File: config.mk
export PLATFORM = asap7
export DESIGN_NAME = mux_4_1_rr_ctrl_flat
export DESIGN_NICKNAME = d
export VERILOG_FILES = /design/src/rtl/mux_4_1_rr_ctrl_pkg.sv /design/src/rtl/mux_4_1_rr_ctrl_if.sv /design/src/rtl/mux_4_1_rr_ctrl_rr_pick4.sv /design/src/rtl/mux_4_1_rr_ctrl.sv /design/src/flat_wrapper.sv
export SDC_FILE = /design/constraint.sdc
export NUM_CORES = 1
export LEC_CHECK = 0
export BUFFER_PORTS_ARGS = -buffer_cell BUFx4_ASAP7_75t_R
export CORE_MARGIN = 1.5
export CORE_UTILIZATION = 58
export CORNER = TC
export CTS_CLUSTER_SIZE = 12
export DETAILED_ROUTE_END_ITERATION = 12
export PLACE_DENSITY = 0.85
export SYNTH_ARGS = -nofsm -noshare
export SYNTH_HDL_FRONTEND = slang
export SYNTH_SLANG_ARGS = --single-unit
File: constraint.sdc
# times in ps, capacitances in fF
create_clock -name clk -period 550 [get_ports clk]
set_clock_uncertainty 5 [all_clocks]
set_input_delay 82.5 -clock clk [delete_from_list [all_inputs] [get_ports clk]]
set_output_delay 82.5 -clock clk [all_outputs]
set_load 5 [all_outputs]
File: src/rtl/mux_4_1_rr_ctrl_pkg.sv
// Shared constants and state encoding for the round-robin 4:1 mux sequencer.
// Channel count and select width are fixed by the 4:1 mux this block wraps.
package mux_ctrl_pkg;

    localparam int N_CH               = 4;
    localparam int SEL_W              = 2;
    localparam int BEAT_W             = 4;
    localparam int DEFAULT_DATA_WIDTH = 8;
    localparam int DEFAULT_BURST_LEN  = 1;

    // sel parks here while in reset; matches the reset value of last_grant
    localparam logic [SEL_W-1:0] PARK_SEL = 2'd3;

    typedef enum logic {
        ARB   = 1'b0,
        BURST = 1'b1
    } state_t;

endpackage

File: src/rtl/mux_4_1_rr_ctrl_if.sv
// Handshake bundle between producers, the 4:1 data mux and the downstream consumer.
// The slave view is the sequencer; the master view is the surrounding fabric.
interface mux_4_1_rr_ctrl_if #(
    parameter int DATA_WIDTH = mux_ctrl_pkg::DEFAULT_DATA_WIDTH
);
    import mux_ctrl_pkg::*;

    logic [N_CH-1:0]       in_valid;
    logic [N_CH-1:0]       in_ready;
    logic [SEL_W-1:0]      sel;
    logic [DATA_WIDTH-1:0] mux_out;
    logic                  out_valid;
    logic                  out_ready;
    logic [DATA_WIDTH-1:0] out_data;
    logic [SEL_W-1:0]      out_ch;

    modport master (
        output in_valid, mux_out, out_ready,
        input  in_ready, sel, out_valid, out_data, out_ch
    );

    modport slave (
        input  in_valid, mux_out, out_ready,
        output in_ready, sel, out_valid, out_data, out_ch
    );

endinterface

File: src/rtl/mux_4_1_rr_ctrl_rr_pick4.sv
// Combinational round-robin picker: first requesting channel after 'last', wrapping.
// With no request, pick stays on 'last' so the mux select does not toggle.
module rr_pick4
    import mux_ctrl_pkg::*;
(
    input  logic [N_CH-1:0]  req,
    input  logic [SEL_W-1:0] last,
    output logic [SEL_W-1:0] pick,
    output logic             any
);

    // Walk from the farthest candidate to the nearest so the nearest one wins.
    always_comb begin
        pick = last;
        any  = |req;
        for (int k = N_CH; k >= 1; k--) begin
            if (req[last + SEL_W'(k)]) begin
                pick = last + SEL_W'(k);
            end
        end
    end

endmodule

File: src/rtl/mux_4_1_rr_ctrl.sv
// Round-robin sequencer around a 4:1 data mux with a one-entry registered output.
//   state | meaning
//   ARB   | pick next requester after last_grant and load one beat if the slot is free
//   BURST | hold grant on last_grant for up to BURST_LEN beats; others ignored
module mux_4_1_rr_ctrl
    import mux_ctrl_pkg::*;
#(
    parameter int DATA_WIDTH = DEFAULT_DATA_WIDTH,
    parameter int BURST_LEN  = DEFAULT_BURST_LEN
) (
    input logic              clk,
    input logic              rst_n,
    mux_4_1_rr_ctrl_if.slave bus
);

    localparam logic [BEAT_W-1:0] BURST_LAST = BEAT_W'(BURST_LEN);

    state_t                state_q, state_d;
    logic [SEL_W-1:0]      last_q, last_d;
    logic [BEAT_W-1:0]     beat_q, beat_d;
    logic [SEL_W-1:0]      pick;
    logic                  any;
    logic                  can_load;
    logic                  load;
    logic [SEL_W-1:0]      load_ch;
    logic [SEL_W-1:0]      sel_c;
    logic [N_CH-1:0]       ready_c;
    logic                  out_valid_q;
    logic [DATA_WIDTH-1:0] out_data_q;
    logic [SEL_W-1:0]      out_ch_q;

    rr_pick4 u_pick (
        .req  (bus.in_valid),
        .last (last_q),
        .pick (pick),
        .any  (any)
    );

    assign can_load = !out_valid_q || bus.out_ready;

    always_comb begin
        state_d = state_q;
        last_d  = last_q;
        beat_d  = beat_q;
        sel_c   = last_q;
        ready_c = '0;
        load    = 1'b0;
        load_ch = last_q;
        case (state_q)
            ARB: begin
                if (can_load && any) begin
                    sel_c         = pick;
                    ready_c[pick] = 1'b1;
                    load          = 1'b1;
                    load_ch       = pick;
                    last_d        = pick;
                    beat_d        = BEAT_W'(1);
                    if (BURST_LEN > 1) begin
                        state_d = BURST;
                    end
                end
            end
            BURST: begin
                // A dropped request ends the burst without a transfer.
                if (!bus.in_valid[last_q]) begin
                    state_d = ARB;
                    beat_d  = '0;
                end else if (can_load) begin
                    ready_c[last_q] = 1'b1;
                    load            = 1'b1;
                    beat_d          = beat_q + BEAT_W'(1);
                    if (beat_q + BEAT_W'(1) == BURST_LAST) begin
                        state_d = ARB;
                    end
                end
            end
            default: begin
                state_d = ARB;
            end
        endcase
    end

    always_ff @(posedge clk or negedge rst_n) begin
        if (!rst_n) begin
            state_q <= ARB;
            last_q  <= PARK_SEL;
            beat_q  <= '0;
        end else begin
            state_q <= state_d;
            last_q  <= last_d;
            beat_q  <= beat_d;
        end
    end

    // Load wins over drain so a simultaneous load/drain keeps full throughput.
    always_ff @(posedge clk or negedge rst_n) begin
        if (!rst_n) begin
            out_valid_q <= 1'b0;
            out_data_q  <= '0;
            out_ch_q    <= '0;
        end else if (load) begin
            out_valid_q <= 1'b1;
            out_data_q  <= bus.mux_out;
            out_ch_q    <= load_ch;
        end else if (bus.out_ready) begin
            out_valid_q <= 1'b0;
        end
    end

    // Handshake outputs are forced quiet while reset is held, independent of clk.
    assign bus.in_ready  = rst_n ? ready_c : '0;
    assign bus.sel       = rst_n ? sel_c : PARK_SEL;
    assign bus.out_valid = out_valid_q;
    assign bus.out_data  = out_data_q;
    assign bus.out_ch    = out_ch_q;

endmodule

File: src/flat_wrapper.sv
// flat-port wrapper written by rule: the top's interface ports become plain ports
module mux_4_1_rr_ctrl_flat import mux_ctrl_pkg::*;
#(
    parameter int DATA_WIDTH = DEFAULT_DATA_WIDTH,
    parameter int BURST_LEN  = DEFAULT_BURST_LEN
)
  (clk, rst_n, bus_in_valid, bus_mux_out, bus_out_ready, bus_in_ready, bus_sel, bus_out_valid, bus_out_data, bus_out_ch);
  mux_4_1_rr_ctrl_if #(.DATA_WIDTH(DATA_WIDTH)) bus_i ();
  input logic clk;
  input logic rst_n;
  input wire logic [$bits(bus_i.in_valid)-1:0] bus_in_valid;
  input wire logic [$bits(bus_i.mux_out)-1:0] bus_mux_out;
  input wire logic [$bits(bus_i.out_ready)-1:0] bus_out_ready;
  output wire logic [$bits(bus_i.in_ready)-1:0] bus_in_ready;
  output wire logic [$bits(bus_i.sel)-1:0] bus_sel;
  output wire logic [$bits(bus_i.out_valid)-1:0] bus_out_valid;
  output wire logic [$bits(bus_i.out_data)-1:0] bus_out_data;
  output wire logic [$bits(bus_i.out_ch)-1:0] bus_out_ch;
  assign bus_i.in_valid = bus_in_valid;
  assign bus_i.mux_out = bus_mux_out;
  assign bus_i.out_ready = bus_out_ready;
  assign bus_in_ready = bus_i.in_ready;
  assign bus_sel = bus_i.sel;
  assign bus_out_valid = bus_i.out_valid;
  assign bus_out_data = bus_i.out_data;
  assign bus_out_ch = bus_i.out_ch;
  mux_4_1_rr_ctrl #(.DATA_WIDTH(DATA_WIDTH), .BURST_LEN(BURST_LEN)) u_core (.clk(clk), .rst_n(rst_n), .bus(bus_i));
endmodule
==> impl_metrics.yaml, run 1 <==
setup_path:
  crit_type: "flip-flop to output port"
  path_buf_inv: 1
  crit_family: "simple AND/OR/NAND/NOR gates"
  critical_path.max_fanout: 14
  critPathRequiredTime_ps: 463
  cpMostUsedCell: "OR4x1"
  crit_path_end_kind: "output port"
  crit_path_start_kind: "flip-flop"
  max_stage_delay_ps: 109
  arrival_ps: 398
  cp_slowest_cell: "DFFASRHQNx1"
  worstPathCellList: "NAND2x1 -> OA211x2 -> OR4x1 -> OR4x1 -> NAND2x2 -> BUFx4"
floorplanning:
  dieArea_um2: 71.4
  initial_utilization: 0.622
  die_w_um: 8.45
  io_pins: 32
  die_h_um: 8.45
  core_region_area_um2: 27.7
  rows: 19
timing:
  fmax_mhz: 2060
  rsz0062_at_grt: "false"
  fin_crit_ps: 486
  maxSlewHeadroom: 0.648
  period_share: 0.884
  worst_pin_slew_ps: 113
  final_max_slew_viol_count: 0
  hold_violations: 0
  fin_setup_tns_ps: 0
  setup_viol: 0
synth:
  synth_top_area_frac: 0.396
  async_flop_share: 1.00
  synth_area_leaders: "DFFASRHQNx1 40%, OA21x2 8.3%, OR3x1 5.6%"
  syn_area_per_cell_um2: 0.132
  ys_top_cells_by_count: "20 x INVx1, 18 x DFFASRHQNx1, 14 x OA21x2"
  synth_top_area_cell: "DFFASRHQNx1"
  yosysMostFrequentCell: "INVx1"
  ys_warn_count: 1
  ys_types: 30
  yosys_register_bits: 18
  synth.cell_area_um2: 17.2
  ys_seq_area_frac: 0.396
  netlist_instances: 130
  ys.flop_type: "DFFASRHQNx1"
pwr:
  cellLeakagePower_nw: 15.9
  power.density_nw_per_um2: 5770
  peakVddDrop_v: 0.00263
detailed_routing:
  finalWirelength_um: 351
  first_iter_violations: 29
  wl_per_cell_um: 1.65
  ant_nets: 0
  drc: 0
  vias: 1374
  drt-vias-per-instance: 6.45
  wl_m3_um: 177
  dr.max_layer_used: "M5"
  wirelength_m2_um: 125
  dr.pass1.iters: 2
  dr_wl_m4_um: 34
placed_design:
  placed_area_um2: 21.5
  hpwl_um: 276
  gp_congestion: 0.483
  port_buffers: 31
cts:
  cts_buffers: 3
  htreeDepth: 1
  cts_sinks: 18
  cts_tree: "built"
  cts_setup_buffers: 0
  ctsResizeCount: 0
  clock_tree.buffer_depth: 2
  holdBufCountCts: 0
  insertion_delay_ps: 46
  clockRootBuffer: "BUFx2"
  path_clk_slew_ps: 32
global_routing:
  grt.overflow.total: 0
  grt_pass1_vias: 1311
  grt_max_degree: 22
  grt_usage: 0.0626
  grt_pass1_wl_um: 577
cells_and_area:
  fin_area_um2: 21.9
  syn2layout_area_growth_pct: 27.3
  fillers: 130
  drive_above_1_share: 0.349
  fin_nets: 191
  diodes: 0
  utilization: 0.792
flow_run:
  cap_violations: 0
run_status:
  outcome: "finished clean"
min_path:
  hp-class: "input pin to async pin"
-- per-stage QoR --
step	setup WS, ps	std cells	power, mW	hold WS, ps
4_1_cts	67.8	213	0.126	33.2
6_report	64.0	213	0.126	32.3
5_1_grt	52.3	213	0.130	32.1
3_5_place_dp	125	209	0.104	58.9
3_3_place_gp	134	209	0.103	58.0
2_1_floorplan	198	147	0.0916	50.8
-- cells by family (layout without fill, tap and decap cells) --
family / count (synthesis) / after routing / share of synthesized area
and+or+nand+nor: 47 / 47 / 0.263
AOI/OAI and AO/OA: 36 / 36 / 0.243
buffers and inverters: 28 / 56 / 0.0948
DFF: 18 / 18 / 0.396
other: 1 / 18 / 0.00254
-- state kept, by name (all words and copies together) (netlist names) --
name                  flops
u_core.beat_q             4
u_core.last_q             2
u_core.bus.out_valid      1
u_core.bus.out_data       8
u_core.state_q            1
u_core.bus.out_ch         2
-- final cells by class --
| cell class | count | area, µm² | area share |
|---|---|---|---|
| multi-input cells | 83 | 8.72 | 0.398 |
| flip-flops and latches | 18 | 6.82 | 0.311 |
| repair buffers | 31 | 3.16 | 0.144 |
| well taps | 38 | 1.11 | 0.0505 |
| inverters | 21 | 0.933 | 0.0426 |
| tie cells | 18 | 0.787 | 0.0359 |
| clock buffers | 4 | 0.394 | 0.0180 |
-- metal layers --
layer	vias up	GRT usage
M7	-	0
M6	0	0
M5	0	0.0174
M4	19	0.0207
M3	104	0.133
M2	728	0.133
M1	523	-
-- final timing paths --
kind	depth (start not counted)	slack, ps	to	start
hold / removal	1	32	u_core.bus.out_ch[1]$_DFFE_PN0P_	rst_n
setup / recovery	6	64	bus_in_ready[3]	u_core.last_q[1]$_DFF_PN1_
hold reg to reg	1	57	u_core.beat_q[3]$_DFFE_PN0P_	u_core.beat_q[3]$_DFFE_PN0P_
setup reg to reg	5	192	u_core.bus.out_data[4]$_DFFE_PN0P_	u_core.last_q[1]$_DFF_PN1_
min in group clk	1	57	u_core.beat_q[3]$_DFFE_PN0P_	u_core.beat_q[3]$_DFFE_PN0P_
max in group asynchronous	1	471	u_core.last_q[0]$_DFF_PN1_	rst_n
-- placed cells by master, fill, tap and decap left out, types with 2 or more instances in the layout --
master / Yosys / routed
NAND2x1: 7 / 7
OA21x2: 14 / 14
OA31x2: 2 / 2
INVx1: 20 / 20
OR4x1: 4 / 4
TIEHIx1: 1 / 18
BUFx2: 2 / 3
NOR2x1: 7 / 7
AOI21x1: 3 / 3
BUFx4: 0 / 31
AO21x1: 7 / 7
AND5x1: 4 / 4
OAI21x1: 3 / 3
AND3x1: 4 / 4
OA211x2: 2 / 2
DFFASRHQNx1: 18 / 18
OR2x2: 4 / 4
NAND3x1: 2 / 2
OR3x1: 11 / 11
-- report_power, final --
part | internal, mW | switching (mW) | leakage (nW)
Sequential | 0.0372 | 0.00677 | 3.20
Clock | 0.0117 | 0.0117 | 0.443
Combinational | 0.0263 | 0.0328 | 12.3
Total | 0.0752 | 0.0512 | 15.9
(Power assumes the default switching activity.)
==> inputs of run 2 (changes only) <==
- CORE_UTILIZATION: 58 -> 45
- PLACE_DENSITY: 0.85 -> 0.69
==> impl_metrics.yaml, run 2 (synthesis results as in run 1) <==
placed_design:
  gp_congestion: 0.490
  place_ws_ps: 129
  placed_area_um2: 21.7
  place_inst: 215
  port_buffers: 31
  hpwl_um: 274
cts:
  cts_setup_buffers: 0
  insertion_delay_ps: 45
  cts_tree: "built"
  ctsResizeCount: 0
  htreeDepth: 1
  holdBufCountCts: 0
  clock_tree.buffer_depth: 2
  path_clk_slew_ps: 32
  clockRootBuffer: "BUFx2"
  cts_buffers: 3
  cts_sinks: 18
setup_path:
  crit_path_start_kind: "flip-flop"
  crit_type: "flip-flop to output port"
  critPathRequiredTime_ps: 463
  crit_path_end_kind: "output port"
  ff2ff_setup_slack_ps: 205
  arrival_ps: 390
  critical_path.max_fanout: 14
cells_and_area:
  fin_area_um2: 22.1
  diodes: 0
  fin_nets: 191
  fillers: 215
  finalNonFillerCells: 219
  syn2layout_area_growth_pct: 28.4
  most-common-layout-cells: "31 x BUFx4, 20 x INVx1, 18 x DFFASRHQNx1, 18 x TIEHIx1, 14 x OA21x2"
  largest_reg_flops: 8
  drive_above_1_share: 0.349
  utilization: 0.604
  regArea_um2: 6.82
  multi_input_area_um2: 8.72
  final_common_cell: "BUFx4"
floorplanning:
  dieArea_um2: 84.4
  die_w_um: 9.19
  io_pins: 32
  initial_utilization: 0.471
  die_h_um: 9.19
  rows: 22
  core_region_area_um2: 36.6
detailed_routing:
  first_iter_violations: 44
  drt-vias-per-instance: 6.22
  ant_nets: 0
  finalWirelength_um: 342
  vias: 1363
  drc: 0
  wl_per_cell_um: 1.56
  dr.pass1.iters: 2
timing:
  fin_crit_ps: 478
  fin_ws_ps: 72.1
  period_share: 0.869
  worst_pin_slew_ps: 108
  hold_violations: 0
  fmax_mhz: 2090
  maxSlewHeadroom: 0.662
  setup_viol: 0
  whs_ps: 30.4
  rsz0062_at_grt: "false"
  fin_setup_tns_ps: 0
  final_max_slew_viol_count: 0
pwr:
  power.density_nw_per_um2: 5720
  total_power_mw: 0.127
  peakVddDrop_v: 0.00156
  cellLeakagePower_nw: 15.9
global_routing:
  grt_max_degree: 22
  grt.overflow.total: 0
  grt_pass1_wl_um: 573
  grt_usage: 0.0510
  grt_pass1_vias: 1298
run_status:
  outcome: "finished clean"
min_path:
  hp-class: "input pin to async pin"
flow_run:
  cap_violations: 0
-- run 2: layer usage --
| layer | up-vias | part of all wire | track usage | routed length [µm] |
|---|---|---|---|---|
| M1 | 523 | - | - | - |
| M2 | 741 | 0.38 | 0.106 | 130 |
| M3 | 84 | 0.50 | 0.104 | 170 |
| M4 | 15 | 0.076 | 0.0143 | 26 |
| M5 | 0 | 0.044 | 0.0237 | 15 |
| M6 | 0 | 0 | 0 | 0 |
| M7 | - | 0 | 0 | 0 |
-- run 2: power by group --
group          switching, mW  total [mW]  internal [mW]
registers            0.00666      0.0438         0.0372
logic                 0.0326      0.0589         0.0263
clock network         0.0121      0.0238         0.0117
-- run 2: worst paths after layout --
path	start	depth (start not counted)	endpoint
setup / recovery	u_core.last_q[1]$_DFF_PN1_	6	bus_in_ready[3]
hold / removal	rst_n	1	u_core.bus.out_data[2]$_DFFE_PN0P_
setup reg to reg	u_core.last_q[1]$_DFF_PN1_	5	u_core.bus.out_data[0]$_DFFE_PN0P_
hold reg to reg	u_core.beat_q[3]$_DFFE_PN0P_	1	u_core.beat_q[3]$_DFFE_PN0P_
max in group asynchronous	rst_n	1	u_core.last_q[1]$_DFF_PN1_
min in group clk	u_core.beat_q[3]$_DFFE_PN0P_	1	u_core.beat_q[3]$_DFFE_PN0P_
-- run 2: cell type report --
cell class	count	area share
clock buffer	4	0.0178
inverter	21	0.0422
multi-input combinational	83	0.394
sequential	18	0.309
tap	44	0.0580
tie	18	0.0356
timing repair buffer	31	0.143
-- run 2: critical path: stages, from the launching register on --
cell and delay [ps]:
DFFASRHQNx1 107, NAND2x1 34, OA211x2 56, OR4x1 53
OR4x1 49, NAND2x2 15, BUFx4 30
==> inputs of run 3 (changes only) <==
- CELL_PAD_IN_SITES_DETAIL_PLACEMENT: not set -> 0
- CELL_PAD_IN_SITES_GLOBAL_PLACEMENT: not set -> 1
- PLACE_DENSITY: 0.69 -> 0.84
==> impl_metrics.yaml, run 3 (synthesis results as in run 1) <==
cts:
  ctsResizeCount: 0
  htreeDepth: 1
  clock_tree.buffer_depth: 2
  cts_setup_buffers: 0
  cts_sinks: 18
  cts_buffers: 3
  holdBufCountCts: 0
  clockRootBuffer: "BUFx2"
  path_clk_slew_ps: 32
  cts_tree: "built"
  insertion_delay_ps: 45
cells_and_area:
  final_common_cell: "BUFx4"
  syn2layout_area_growth_pct: 28.4
  diodes: 0
  multi_input_area_um2: 8.72
  fillers: 212
  fin_nets: 191
  drive_above_1_share: 0.349
  most-common-layout-cells: "31 x BUFx4, 20 x INVx1, 18 x DFFASRHQNx1, 18 x TIEHIx1, 14 x OA21x2"
  largest_reg_flops: 8
  regArea_um2: 6.82
pwr:
  p_comb_frac: 0.465
  power.density_nw_per_um2: 5720
  peakVddDrop_v: 0.00164
  switching_share: 0.406
  cellLeakagePower_nw: 15.9
  total_power_mw: 0.127
  pwr-share-clk: 0.189
  power.switching_mw: 0.0513
  intPower_mw: 0.0752
  seqPwrFrac: 0.346
flow_run:
  cap_violations: 0
setup_path:
  crit_path_end_kind: "output port"
  critical_path.max_fanout: 14
  crit_type: "flip-flop to output port"
  crit_path_start_kind: "flip-flop"
  arrival_ps: 390
  critPathRequiredTime_ps: 463
floorplanning:
  die_h_um: 9.19
  core_region_area_um2: 36.6
  dieArea_um2: 84.4
  initial_utilization: 0.471
  rows: 22
  io_pins: 32
  die_w_um: 9.19
placed_design:
  gp_congestion: 0.515
  port_buffers: 31
  hpwl_um: 276
global_routing:
  grt_pass1_wl_um: 580
  grt_pass1_vias: 1261
  grt_usage: 0.0519
  grt_max_degree: 22
  grt.overflow.total: 0
detailed_routing:
  drc: 0
  dr.pass1.iters: 2
  wl_per_cell_um: 1.61
  wirelength_m2_um: 131
  dr_wl_m4_um: 34
  drt-vias-per-instance: 6.30
  finalWirelength_um: 353
  ant_nets: 0
  vias: 1380
  first_iter_violations: 33
  wl_m3_um: 168
timing:
  worst_pin_slew_ps: 107
  maxSlewHeadroom: 0.666
  fin_setup_tns_ps: 0
  hold_violations: 0
  rsz0062_at_grt: "false"
  fmax_mhz: 2100
  final_max_slew_viol_count: 0
  fin_crit_ps: 477
  setup_viol: 0
  period_share: 0.868
run_status:
  outcome: "finished clean"
min_path:
  hp-class: "input pin to async pin"
[run 3: worst max-delay path, cell delays in order, from the launching register on]
cell         delay, ps
DFFASRHQNx1        107
NAND2x1             34
OA211x2             56
OR4x1               53
OR4x1               48
NAND2x2             15
BUFx4               30
[run 3: power by group through the flow]
stage | Combinational, mW | Sequential [mW] | Clock [mW]
finish | 0.0588 | 0.0438 | 0.0239
global route | 0.0613 | 0.0442 | 0.0255
CTS | 0.0591 | 0.0437 | 0.0242
detailed placement | 0.0590 | 0.0448 | 0
global placement | 0.0587 | 0.0446 | 0
floorplan | 0.0511 | 0.0405 | 0
[run 3: worst paths after layout]
| check | from | slack [ps] | endpoint | cells past startpoint |
|---|---|---|---|---|
| worst max-delay path | u_core.last_q[1]$_DFF_PN1_ | 73 | bus_in_ready[3] | 6 |
| worst min-delay path | rst_n | 31 | u_core.bus.out_data[6]$_DFFE_PN0P_ | 1 |
| worst max register to register | u_core.last_q[1]$_DFF_PN1_ | 202 | u_core.bus.out_data[5]$_DFFE_PN0P_ | 5 |
| worst min register to register | u_core.beat_q[3]$_DFFE_PN0P_ | 59 | u_core.beat_q[3]$_DFFE_PN0P_ | 1 |
| max in group asynchronous | rst_n | 468 | u_core.last_q[1]$_DFF_PN1_ | 1 |
| min in group clk | u_core.beat_q[3]$_DFFE_PN0P_ | 59 | u_core.beat_q[3]$_DFFE_PN0P_ | 1 |
[run 3: area by class of cell]
class,instances,share of cell area
tap,44,0.0580
tie,18,0.0356
inverter,21,0.0422
multi-input combinational,83,0.394
clock buffer,4,0.0178
timing repair buffer,31,0.143
sequential,18,0.309
[run 3: layer usage]
layer  global-route usage  vias up  share of wire
M7                      0        -              0
M3                 0.0975       92           0.48
M6                      0        0              0
M4                 0.0209       25          0.096
M2                  0.113      740           0.37
M1                      -      523              -
M5                 0.0227        0          0.051
[run 3: metrics by stage]
step                      instances  utilization  worst slack, ps  area (µm²)  hold WS, ps
after global placement          215        0.594              133        21.7         58.2
after global routing            219        0.604             62.3        22.1         30.6
after CTS                       219        0.604             74.4        22.1         32.4
after floorplan                 147            -              198        18.0         50.8
final                           219        0.604             72.9        22.1         31.3
after detailed placement        215        0.594              131        21.7         59.7
